### src/rtl/mem_access_pkg.sv
// Shared types and defaults for the data-memory bus interface.
package mem_access_pkg;
  localparam int DATA_W_DEF  = 16;
  localparam int ADDR_W_DEF  = 16;
  localparam int TIMEOUT_DEF = 255;
  localparam int CNT_W_DEF   = 8;

  typedef enum logic [1:0] {
    IDLE = 2'd0,
    ADDR = 2'd1,
    RESP = 2'd2,
    DONE = 2'd3
  } state_t;
endpackage

### src/rtl/mem_timeout_counter.sv
// Wait-cycle counter for bus accesses; hit flags the last permitted cycle.
module mem_timeout_counter
  import mem_access_pkg::*;
#(
  parameter int CNT_W   = CNT_W_DEF,
  parameter int TIMEOUT = TIMEOUT_DEF
) (
  input  logic clock,
  input  logic rst,
  input  logic clear,
  input  logic enable,
  output logic hit
);
  logic [CNT_W-1:0] cnt;

  always_ff @(posedge clock or negedge rst) begin
    if (!rst) begin
      cnt <= '0;
    end else if (clear) begin
      cnt <= '0;
    end else if (enable) begin
      cnt <= cnt + CNT_W'(1);
    end
  end

  // cnt is 0 on the first waiting cycle, so TIMEOUT-1 marks the TIMEOUT-th cycle.
  assign hit = enable && (cnt == CNT_W'(TIMEOUT - 1));
endmodule

### src/rtl/mem_access_unit.sv
// Data-memory bus interface: one load/store at a time, valid/ready request, stall while busy.
// Optional abort of stuck accesses when MEM_TIMEOUT_EN is defined.
module mem_access_unit
  import mem_access_pkg::*;
#(
  parameter int DATA_W  = DATA_W_DEF,
  parameter int ADDR_W  = ADDR_W_DEF,
  parameter int TIMEOUT = TIMEOUT_DEF,
  parameter int CNT_W   = CNT_W_DEF
) (
  input  logic              clock,
  input  logic              rst,
  input  logic              mem_req,
  input  logic              mem_we,
  input  logic [ADDR_W-1:0] mem_addr,
  input  logic [DATA_W-1:0] mem_wdata,
  output logic [DATA_W-1:0] mem_rdata,
  output logic              mem_done,
  output logic              mem_stall,
  output logic              bus_valid,
  output logic              bus_we,
  output logic [ADDR_W-1:0] bus_addr,
  output logic [DATA_W-1:0] bus_wdata,
  input  logic              bus_ready,
  input  logic              bus_rvalid,
  input  logic [DATA_W-1:0] bus_rdata,
  output logic              err,
  output state_t            state
);
  // Handshake: a request is transferred on a cycle where bus_valid && bus_ready;
  // bus_valid, bus_we, bus_addr and bus_wdata stay constant from assertion until that cycle.
  logic timeout_hit;
  logic done_q;
  logic err_q;

  if (2 ** CNT_W <= TIMEOUT) begin : g_cnt_w_check
    $error("CNT_W too narrow for TIMEOUT");
  end

`ifdef MEM_TIMEOUT_EN
  mem_timeout_counter #(
    .CNT_W   (CNT_W),
    .TIMEOUT (TIMEOUT)
  ) u_timeout (
    .clock  (clock),
    .rst    (rst),
    .clear  ((state == IDLE) && mem_req),
    .enable ((state == ADDR) || (state == RESP)),
    .hit    (timeout_hit)
  );
`else
  assign timeout_hit = 1'b0;
`endif

  always_ff @(posedge clock or negedge rst) begin
    if (!rst) begin
      state     <= IDLE;
      bus_valid <= 1'b0;
      bus_we    <= 1'b0;
      bus_addr  <= '0;
      bus_wdata <= '0;
      mem_rdata <= '0;
      done_q    <= 1'b0;
      err_q     <= 1'b0;
    end else begin
      done_q <= 1'b0;
      err_q  <= 1'b0;
      case (state)
        IDLE: begin
          if (mem_req) begin
            bus_we    <= mem_we;
            bus_addr  <= mem_addr;
            bus_wdata <= mem_wdata;
            bus_valid <= 1'b1;
            state     <= ADDR;
          end
        end
        ADDR: begin
          // A completed handshake takes priority over an abort on the same cycle.
          if (bus_ready) begin
            bus_valid <= 1'b0;
            if (bus_we) begin
              state  <= DONE;
              done_q <= 1'b1;
            end else if (bus_rvalid) begin
              mem_rdata <= bus_rdata;
              state     <= DONE;
              done_q    <= 1'b1;
            end else begin
              state <= RESP;
            end
          end else if (timeout_hit) begin
            bus_valid <= 1'b0;
            state     <= DONE;
            done_q    <= 1'b1;
            err_q     <= 1'b1;
          end
        end
        RESP: begin
          if (bus_rvalid) begin
            mem_rdata <= bus_rdata;
            state     <= DONE;
            done_q    <= 1'b1;
          end else if (timeout_hit) begin
            state  <= DONE;
            done_q <= 1'b1;
            err_q  <= 1'b1;
          end
        end
        DONE: state <= IDLE;
        default: state <= IDLE;
      endcase
    end
  end

  assign mem_done  = done_q;
  assign err       = err_q;
  assign mem_stall = rst && (((state == IDLE) && mem_req) || (state == ADDR) || (state == RESP));
endmodule

### config.mk
export PLATFORM = ihp-sg13g2
export DESIGN_NAME = mem_access_unit
export DESIGN_NICKNAME = d
export VERILOG_FILES = /design/src/rtl/mem_access_pkg.sv /design/src/rtl/mem_timeout_counter.sv /design/src/rtl/mem_access_unit.sv
export SDC_FILE = /design/constraint.sdc
export NUM_CORES = 1
export LEC_CHECK = 0
export BUFFER_PORTS_ARGS = -buffer_cell sg13g2_buf_2
export CAP_MARGIN = 10
export CELL_PAD_IN_SITES_DETAIL_PLACEMENT = 0
export CELL_PAD_IN_SITES_GLOBAL_PLACEMENT = 1
export CORE_ASPECT_RATIO = 1.2
export CORE_UTILIZATION = 37
export CTS_CLUSTER_DIAMETER = 50
export DETAILED_ROUTE_END_ITERATION = 8
export GPL_TIMING_DRIVEN = 0
export PLACE_DENSITY_LB_ADDON = 0.1
export SYNTH_ARGS = -nofsm -noshare
export SYNTH_HDL_FRONTEND = slang
export SYNTH_SLANG_ARGS = --single-unit
### constraint.sdc
create_clock -name clock -period 0.8 [get_ports clock]
set_input_delay 0.12 -clock clock [delete_from_list [all_inputs] [get_ports clock]]
set_output_delay 0.12 -clock clock [all_outputs]
set_load 0.005 [all_outputs]
==> flow_summary.json, run 1 <==
{
  "status": "finished with violations",
  "violations": "negative setup slack",
  "clock.fmax_ghz": 0.937,
  "grt_max_degree": 9,
  "synth_xor_area_frac": 0,
  "avgSynthCellArea_um2": 21.8,
  "drc": 0,
  "grt_pass1_vias": 2483,
  "hold_violations": 0,
  "totalPowerFinal_mw": 12.0,
  "die-area_um2": 22400,
  "slowest_delay_ns": 0.22,
  "finalCritPeriodShare": 1.33,
  "grt_first_pass_wirelength_um": 17300,
  "crit_start": "state[1]$_DFFE_PN0P_",
  "syn-num-nets": 276,
  "syn_to_final_growth_pct": 41.4,
  "crit_family": "buffers and inverters",
  "leakagePower_nw": 417,
  "synthMuxAreaShare": 0.124,
  "seq_power_share": 0.475,
  "clk_path_buf_depth": 2,
  "period_needed_ns": 1.07,
  "drive_above_1_share": 0.423,
  "port_buffers": 106,
  "track_usage": 0.0708,
  "rsz0062_at_grt": "yes",
  "synth-seq-cells": 53,
  "drtAntennaViolNets": 0,
  "post_drt_wl_per_cell_um": 29.2,
  "setup_violations": 54,
  "n_antenna_cell": 0,
  "setup_ws_ns": -0.267,
  "root_buffer": "buf_4",
  "maxCapViolCount": 0,
  "ys_warn_count": 1,
  "crit_type": "reg -> out",
  "yosys-top-cells-area": "dfrbpq_1, mux2_1, buf_16, a221oi_1, nand3b_1",
  "slew_viol_final": 0,
  "fin_hold_ws_ns": 0.0684,
  "synth_top_area_share": 0.536,
  "yosysSeqAreaShare": 0.536,
  "grt.overflow.total": 0,
  "p_comb_frac": 0.433,
  "placed_cells": 353,
  "coreArea_um2": 12600,
  "syn-instance-count": 222,
  "swShare": 0.240,
  "finalNonFillerCells": 390,
  "worst_r2r_startpoint": "state[0]$_DFFE_PN0P_",
  "path_max_fanout": 5,
  "antenna_found_initial": 0,
  "ctsHtreeMaxLevel": 3,
  "cp_slowest_cell": "dfrbpq_2",
  "vias": 2236,
  "syn_area_um2": 4850,
  "drt_iter0_markers": 81,
  "firstDrtPassIters": 4,
  "cp_num_buf_inv": 3,
  "vdd_drop_max_uv": 17300,
  "cts_hold_buf": 0,
  "p_sw_mw": 2.88,
  "drt-total-wl_um": 11400,
  "ys_types": 24,
  "synth_compound_gate_area_share": 0.100,
  "placed_area_um2": 5990,
  "power.internal_mw": 9.12,
  "tap_cells": 0,
  "synth-simple-area-share": 0.120,
  "drv_fanout": 0,
  "worst_pin_slew_ns": 0.258,
  "die_x_um": 139,
  "core.rowCount": 32,
  "yosysTopAreaCell": "dfrbpq_1",
  "synth_comb_area_leader": "multiplexers",
  "finalSetupTns_ns": -7.61,
  "worstSkewPairLatency_ns": 0.24,
  "p_per_area_nw_per_um2": 1750,
  "io-pin-count": 109,
  "gp_congestion": 0.492,
  "hold_path.class": "in -> reg",
  "initial_core_util": 0.385,
  "viasPerCell": 5.73,
  "max_slew_margin": 0.897,
  "skew_ns": 0.00823,
  "critPathLaunchType": "flip-flop",
  "design_area_um2": 6850,
  "nets": 439,
  "pwr-share-clk": 0.091,
  "yosys_most_used_dff": "dfrbpq_1",
  "cp-end-kind": "output pin",
  "crit_chain": "buf_8, buf_16, nor3_2, a21oi_2, and2_1, buf_2",
  "cts_made_buffers": 9,
  "cts_tree": "built",
  "worstPathArrival_ns": 0.95,
  "hpwlAfterDp_um": 8790,
  "cp.required_ns": 0.68,
  "die_height_um": 160,
  "min-delay-start": "mem_addr[1]",
  "cts.sinks": 53,
  "path_clk_slew_ns": 0.06
}
==> cells by family after synthesis <==
kind of cell	after synthesis
compound gates	39
buf+inv	40
flops	53
mux	33
other cells	1
simple gates	56
==> cells in the mapped netlist, types with 3 or more instances <==
cell and n:
a21o_1 3, a221oi_1 17, a22oi_1 16, and2_1 17, buf_1 4, buf_16 6
buf_2 5, buf_4 3, buf_8 3, dfrbpq_1 53, inv_1 17, mux2_1 33
nand3_1 16, nand3b_1 16
==> power groups by stage <==
| stage | combinational, mW | clock (mW) | sequential [mW] |
|---|---|---|---|
| 3_3_place_gp | 4.04 | 0 | 5.72 |
| 5_1_grt | 5.62 | 1.23 | 5.82 |
| 6_report | 5.20 | 1.10 | 5.70 |
| 2_1_floorplan | 2.45 | 0 | 5.71 |
| 3_5_place_dp | 4.14 | 0 | 5.75 |
| 4_1_cts | 5.08 | 1.13 | 5.71 |
==> worst reg2reg max path, stage by stage, from the launching register on <==
cell and delay, ns:
dfrbpq_2 0.22, buf_16 0.09, inv_8 0.02, and3_1 0.13, buf_8 0.10, buf_16 0.08
buf_16 0.07, mux2_1 0.16
==> path summary, 6_finish.rpt <==
path | endpoint | slack, ns | cells past startpoint
worst max-delay path | mem_stall | -0.27 | 6
worst min register to register | bus_valid$_DFFE_PN0P_ | 0.31 | 2
max in group asynchronous | bus_addr[2]$_DFFE_PN0P_ | 0.06 | 4
worst min-delay path | bus_addr[1]$_DFFE_PN0P_ | 0.07 | 2
min in group asynchronous | mem_rdata[9]$_DFFE_PN0P_ | 0.26 | 2
worst max register to register | bus_wdata[8]$_DFFE_PN0P_ | -0.19 | 7
==> metrics by stage <==
stage,utilization,setup WS [ns]
2_1_floorplan,-,-0.0585
5_1_grt,0.544,-0.338
3_3_place_gp,0.461,-0.384
4_1_cts,0.536,-0.246
3_5_place_dp,0.476,-0.589
6_report,0.544,-0.267
==> cell usage in the layout, fill, tap and decap left out, types with 3 or more instances in the layout <==
cell type  instances
buf_2            113
dfrbpq_1          51
mux2_1            33
buf_1             30
inv_1             19
buf_8             18
and2_1            17
a221oi_1          17
nand3_1           16
a22oi_1           16
nand3b_1          16
buf_16            13
buf_4             12
a21o_1             3
==> cell type report <==
type	count	area, um2
Fill cell	711	5750
Inverter	19	120
Sequential cell	53	2600
Buffer	20	461
Multi-Input combinational cell	128	1680
Tie cell	1	7.26
Timing Repair Buffer	153	1810
Clock inverter	3	16.3
Clock buffer	13	160
==> flip-flops by register name (all words and copies together) (netlist names) <==
name / flops
mem_rdata: 16
state: 2
mem_done: 1
bus_valid: 1
bus_wdata: 16
bus_we: 1
bus_addr: 16
==> per-layer routing <==
metal	GRT usage	vias up	wire length [um]
Metal1	-	1175	-
Metal3	0.115	29	5240
Metal4	0	2	68
Metal2	0.175	1030	6090
Metal5	0	-	7
==> timing repair <==
item | CTS | global route
pin swaps | 18 | 8
gates resized for setup | 65 | 11
setup buffers | 19 | 9
endpoints found under the setup margin | 62 | 56
endpoints found under the hold margin | 0 | 0
No activity file was read; power rests on OpenSTA's default activity.
==> run 2: changes to the inputs <==
--- a/config.mk
+++ b/config.mk
@@ -10,8 +10,9 @@
 export CELL_PAD_IN_SITES_DETAIL_PLACEMENT = 0
 export CELL_PAD_IN_SITES_GLOBAL_PLACEMENT = 1
 export CORE_ASPECT_RATIO = 1.2
-export CORE_UTILIZATION = 37
+export CORE_UTILIZATION = 44
 export CTS_CLUSTER_DIAMETER = 50
+export CTS_CLUSTER_SIZE = 8
 export DETAILED_ROUTE_END_ITERATION = 8
 export GPL_TIMING_DRIVEN = 0
 export PLACE_DENSITY_LB_ADDON = 0.1
==> constraint.sdc (replaced) <==
create_clock -name clock -period 1.3 [get_ports clock]
set_input_delay 0.195 -clock clock [delete_from_list [all_inputs] [get_ports clock]]
set_output_delay 0.195 -clock clock [all_outputs]
set_load 0.005 [all_outputs]
==> run 2 against run 1 <==
  * Routed wire length shrank 6.8%
  * Flip-flop and latch count is the same
  * Non-clock buffer count shrank 19
  * Via count shrank 4.6%
  * The flow now finishes without violations
  * Highest routed layer unchanged
  * Core utilization grew 2.7 points
  * Sequential share of layout area grew 4.1 points
  * Hold slack gained 0.078 ns
  * Clock skew is essentially flat
  * Count of clock-buffer cells in the layout shrank 4
==> flow_summary.json, run 2 (same netlist as run 1, synthesis figures left out) <==
{
  "period_needed_ns": 1.21,
  "maxCapViolCount": 0,
  "fill_cells": 596,
  "worst_r2r_startpoint": "state[0]$_DFFE_PN0P_",
  "critPathLaunchType": "flip-flop",
  "reg2reg_slack_ns": 0.09,
  "final_common_cell": "buf_2",
  "tap_cells": 0,
  "crit_type": "reg -> reg",
  "worst_pin_slew_ns": 0.238,
  "finalCritPeriodShare": 0.928,
  "die-area_um2": 19600,
  "track_usage": 0.0765,
  "drt-total-wl_um": 10600,
  "r2r_cells": 8,
  "grt_first_pass_wirelength_um": 16300,
  "path_max_fanout": 8,
  "cts_tree": "built",
  "clk_path_buf_depth": 2,
  "leakagePower_nw": 335,
  "viasPerCell": 5.81,
  "cts.sinks": 53,
  "gp_congestion": 0.545,
  "p_per_area_nw_per_um2": 1080,
  "skew_ns": 0.00774,
  "antenna_found_initial": 0,
  "fin_util": 0.571,
  "port_buffers": 106,
  "drc": 0,
  "hold_violations": 0,
  "max_slew_margin": 0.905,
  "placed_area_um2": 5990,
  "drt_iter0_markers": 77,
  "vdd_drop_max_uv": 14100,
  "drv_fanout": 0,
  "cts_hold_buf": 0,
  "slew_viol_final": 0,
  "hold_path.class": "in -> reg",
  "n_antenna_cell": 0,
  "top_regs": "bus_addr (16), bus_wdata (16), mem_rdata (16)",
  "io-pin-count": 109,
  "mostFrequentLayoutCells": "buf_2, dfrbpq_1, mux2_1",
  "min-delay-start": "mem_addr[8]",
  "path_clk_slew_ns": 0.05,
  "ctsHtreeMaxLevel": 3,
  "cp-end-kind": "flip-flop",
  "worstPathArrival_ns": 1.31,
  "r2r-end": "mem_rdata[10]$_DFFE_PN0P_",
  "nets": 420,
  "rsz0062_at_grt": "no",
  "syn_to_final_growth_pct": 27.6,
  "post_drt_wl_per_cell_um": 28.9,
  "min_path_cells": 2,
  "vias": 2133,
  "firstDrtPassIters": 4,
  "status": "completed",
  "cts_made_buffers": 9,
  "setup_violations": 0,
  "grt_pass1_vias": 2407,
  "grt_max_degree": 9,
  "drtAntennaViolNets": 0,
  "hpwlAfterDp_um": 8460,
  "drive_above_1_share": 0.398,
  "holdPathEnd": "bus_addr[8]$_DFFE_PN0P_",
  "initial_core_util": 0.448,
  "clock.fmax_ghz": 0.829,
  "die_height_um": 150,
  "design_area_um2": 6190,
  "root_buffer": "buf_4",
  "cp.required_ns": 1.41,
  "core.rowCount": 30,
  "grt.overflow.total": 0,
  "die_x_um": 131,
  "worstSkewPairLatency_ns": 0.24,
  "coreArea_um2": 10800
}
-- run 2: per-layer routing --
metal	up-vias	global-route usage	wire length, um
Metal3	36	0.119	4760
Metal4	2	0.00325	269
Metal5	-	0	7
Metal1	1130	-	-
Metal2	965	0.195	5590
-- run 2: area by class of cell --
type	count	area, um2	area share
buffer	21	461	0.0745
clock inverter	3	16.3	0.00264
sequential	53	2600	0.420
timing repair buffer	133	1180	0.191
multi-input combinational	128	1670	0.270
tie	1	7.26	0.00117
clock buffer	9	131	0.0211
inverter	19	118	0.0191
-- run 2: worst max-delay path by stage --
stage / endpoint / startpoint / depth (start not counted) / slack, ns
2_1_floorplan: bus_we$_DFFE_PN0P_ / state[0]$_DFFE_PN0P_ / 6 / 0.42
3_3_place_gp: mem_stall / rst / 3 / 0.01
3_5_place_dp: mem_rdata[14]$_DFFE_PN0P_ / state[0]$_DFFE_PN0P_ / 8 / -0.1
4_1_cts: mem_stall / state[1]$_DFFE_PN0P_ / 6 / 0.02
5_1_grt: mem_rdata[10]$_DFFE_PN0P_ / state[0]$_DFFE_PN0P_ / 8 / 0.003
6_report: mem_rdata[10]$_DFFE_PN0P_ / state[0]$_DFFE_PN0P_ / 8 / 0.09
-- run 2: repair_timing --
item,in CTS,in global routing
resized for setup,8,4
setup endpoints to repair,40,18
setup buffers,0,2
pin swaps,0,0
-- run 2: through the flow --
| step | total power [mW] | setup TNS [ns] | instances | hold slack, ns | setup slack, ns |
|---|---|---|---|---|---|
| finish | 6.68 | 0 | 367 | 0.147 | 0.0942 |
| global route | 7.06 | 0 | 367 | 0.112 | 0.00291 |
| CTS | 6.71 | 0 | 365 | 0.136 | 0.0190 |
| detailed placement | 6.07 | -2.84 | 353 | 0.303 | -0.0974 |
| global placement | 5.96 | 0 | 328 | 0.294 | 0.0120 |
| floorplan | 5.02 | 0 | 222 | 0.285 | 0.418 |
-- run 2: report_power, final --
| group | switching, mW | internal (mW) |
|---|---|---|
| registers | 0.277 | 3.23 |
| clock network | 0.348 | 0.262 |
| logic | 0.994 | 1.57 |
| total | 1.62 | 5.06 |
-- run 2: critical path, cell delays in order (launching register included) --
cell	delay [ns]
dfrbpq_1	0.23
buf_16	0.09
buf_4	0.12
nor2b_2	0.13
buf_8	0.10
buf_16	0.07
buf_2	0.12
a221oi_1	0.09
nand3b_1	0.12
==> run 3: changes to the inputs <==
--- a/config.mk
+++ b/config.mk
@@ -11,11 +11,12 @@
 export CELL_PAD_IN_SITES_GLOBAL_PLACEMENT = 1
 export CORE_ASPECT_RATIO = 1.2
 export CORE_UTILIZATION = 44
+export CTS_BUF_LIST = sg13g2_buf_8 sg13g2_buf_16
 export CTS_CLUSTER_DIAMETER = 50
 export CTS_CLUSTER_SIZE = 8
 export DETAILED_ROUTE_END_ITERATION = 8
 export GPL_TIMING_DRIVEN = 0
-export PLACE_DENSITY_LB_ADDON = 0.1
+export PLACE_DENSITY = 0.95
 export SYNTH_ARGS = -nofsm -noshare
 export SYNTH_HDL_FRONTEND = slang
 export SYNTH_SLANG_ARGS = --single-unit
==> run 3 against run 2 <==
  * Worst setup slack better by 0.0093 ns
  * Die area unchanged
  * Highest routed layer is now Metal4
  * First-iteration DRC count up 91%
  * Largest cell class unchanged
  * Sequential power about the same
  * Cell count down 0.27%
  * Critical path type is now reg -> out
  * Clock power up 49%
  * Sequential share of layout area down 0.41 points
  * Global-route usage up 0.25 points
==> flow_summary.json, run 3 (same netlist as run 1, synthesis figures left out) <==
{
  "grt_max_degree": 9,
  "slowest_delay_ns": 0.22,
  "drv_fanout": 0,
  "status": "completed",
  "initial_core_util": 0.448,
  "crit_family": "buffers and inverters",
  "crit_top_cell": "buf_2",
  "post-cts-setup-buffers": 0,
  "n_antenna_cell": 0,
  "cp_slowest_cell": "dfrbpq_1",
  "cp_num_buf_inv": 3,
  "hold_path.class": "in -> reg",
  "hold_violations": 0,
  "placed_area_um2": 6000,
  "post_drt_wl_per_cell_um": 30.2,
  "path_max_fanout": 8,
  "final_common_cell": "buf_2",
  "finalSetupTns_ns": 0,
  "hpwlAfterDp_um": 9030,
  "cts_hold_buf": 0,
  "cp-end-kind": "output pin",
  "drive_above_1_share": 0.396,
  "setup_violations": 0,
  "worstPathArrival_ns": 1.00,
  "drt_iter0_markers": 147,
  "coreArea_um2": 10800,
  "cts_made_buffers": 9,
  "drc": 0,
  "worst_pin_slew_ns": 0.271,
  "max_slew_margin": 0.892,
  "grt_pass1_vias": 2332,
  "vias": 2181,
  "core.rowCount": 30,
  "nets": 419,
  "tap_cells": 0,
  "rsz0062_at_grt": "no",
  "cts_tree": "built",
  "fin_util": 0.577,
  "io-pin-count": 109,
  "drtAntennaViolNets": 0,
  "clock.fmax_ghz": 0.836,
  "p_per_area_nw_per_um2": 1120,
  "clk_path_buf_depth": 2,
  "track_usage": 0.0790,
  "root_buffer": "buf_8",
  "die_x_um": 131,
  "seq_area_um2": 2600,
  "slew_viol_final": 0,
  "skew_ns": 0.00549,
  "die-area_um2": 19600,
  "grt_first_pass_wirelength_um": 16700,
  "critPathLaunchType": "flip-flop",
  "die_height_um": 150,
  "leakagePower_nw": 336,
  "port_buffers": 106,
  "ctsHtreeMaxLevel": 3,
  "gp_congestion": 0.577,
  "antenna_found_initial": 0,
  "viasPerCell": 5.96,
  "top_regs": "bus_addr (16), bus_wdata (16), mem_rdata (16)",
  "grt.overflow.total": 0,
  "maxCapViolCount": 0,
  "cts.sinks": 53,
  "worstSkewPairLatency_ns": 0.18,
  "finalCritPeriodShare": 0.920,
  "crit_type": "reg -> out",
  "syn_to_final_growth_pct": 28.9,
  "multi_input_area_um2": 1670,
  "mostFrequentLayoutCells": "buf_2, dfrbpq_1, mux2_1",
  "path_clk_slew_ns": 0.03,
  "period_needed_ns": 1.20,
  "cp.required_ns": 1.11,
  "crit_chain": "buf_4, buf_2, nor3_1, a21oi_1, and2_1, buf_2",
  "fill_cells": 577,
  "design_area_um2": 6250,
  "drt-total-wl_um": 11000,
  "vdd_drop_max_uv": 6740,
  "firstDrtPassIters": 4
}
-- run 3: changes by cell type in the layout (fill, tap and decap cells not counted) --
cell	before	now
nor3_2	1	0
buf_8	3	12
nor3_1	0	1
buf_1	23	22
buf_2	117	118
buf_4	14	4
-- run 3: routing by layer --
| metal | track usage | wire (um) | up-vias | share of wire |
|---|---|---|---|---|
| Metal5 | 0 | 0 | - | 0 |
| Metal4 | 0 | 191 | 0 | 0.017 |
| Metal3 | 0.124 | 5170 | 36 | 0.47 |
| Metal2 | 0.204 | 5680 | 1014 | 0.51 |
| Metal1 | - | - | 1131 | - |
-- run 3: power breakdown --
| group | switching (mW) | internal (mW) |
|---|---|---|
| Clock | 0.391 | 0.516 |
| Sequential | 0.295 | 3.24 |
| Combinational | 1.02 | 1.55 |
-- run 3: what timing repair did --
action                     CTS  global route
resized for setup            7             3
hold endpoints to repair     0             0
setup endpoints to repair   40            34
-- run 3: worst register-to-register path: stages (launching register included) --
cell      delay, ns
dfrbpq_2       0.20
buf_16         0.08
buf_4          0.10
inv_8          0.04
and3_1         0.13
buf_8          0.10
buf_16         0.08
buf_2          0.14
mux2_1         0.20
-- run 3: path summary, 6_finish.rpt --
check,cells past startpoint,slack (ns),startpoint,to
hold reg to reg,2,0.31,bus_valid$_DFFE_PN0P_,bus_valid$_DFFE_PN0P_
max in group asynchronous,4,0.52,rst,bus_addr[15]$_DFFE_PN0P_
setup reg to reg,8,0.11,state[0]$_DFFE_PN0P_,bus_addr[4]$_DFFE_PN0P_
min in group asynchronous,2,0.34,rst,bus_wdata[4]$_DFFE_PN0P_
setup / recovery,6,0.10,state[1]$_DFFE_PN0P_,mem_stall
hold / removal,2,0.21,mem_wdata[12],bus_wdata[12]$_DFFE_PN0P_
-- run 3: area by class of cell --
| class | instances | area share |
|---|---|---|
| Sequential cell | 53 | 0.416 |
| Multi-Input combinational cell | 128 | 0.267 |
| Timing Repair Buffer | 132 | 0.187 |
| Buffer | 21 | 0.0738 |
| Clock buffer | 9 | 0.0340 |
| Inverter | 19 | 0.0189 |
| Clock inverter | 3 | 0.00261 |
| Tie cell | 1 | 0.00116 |
-- run 3: per-stage QoR --
step	power [mW]	setup slack [ns]	hold WS [ns]	cells
finish	7.01	0.104	0.211	366
global route	7.38	0.000380	0.197	366
CTS	7.05	0.0176	0.200	366
detailed placement	6.11	-0.148	0.306	354
global placement	5.94	0.0436	0.291	328
floorplan	5.02	0.418	0.285	222
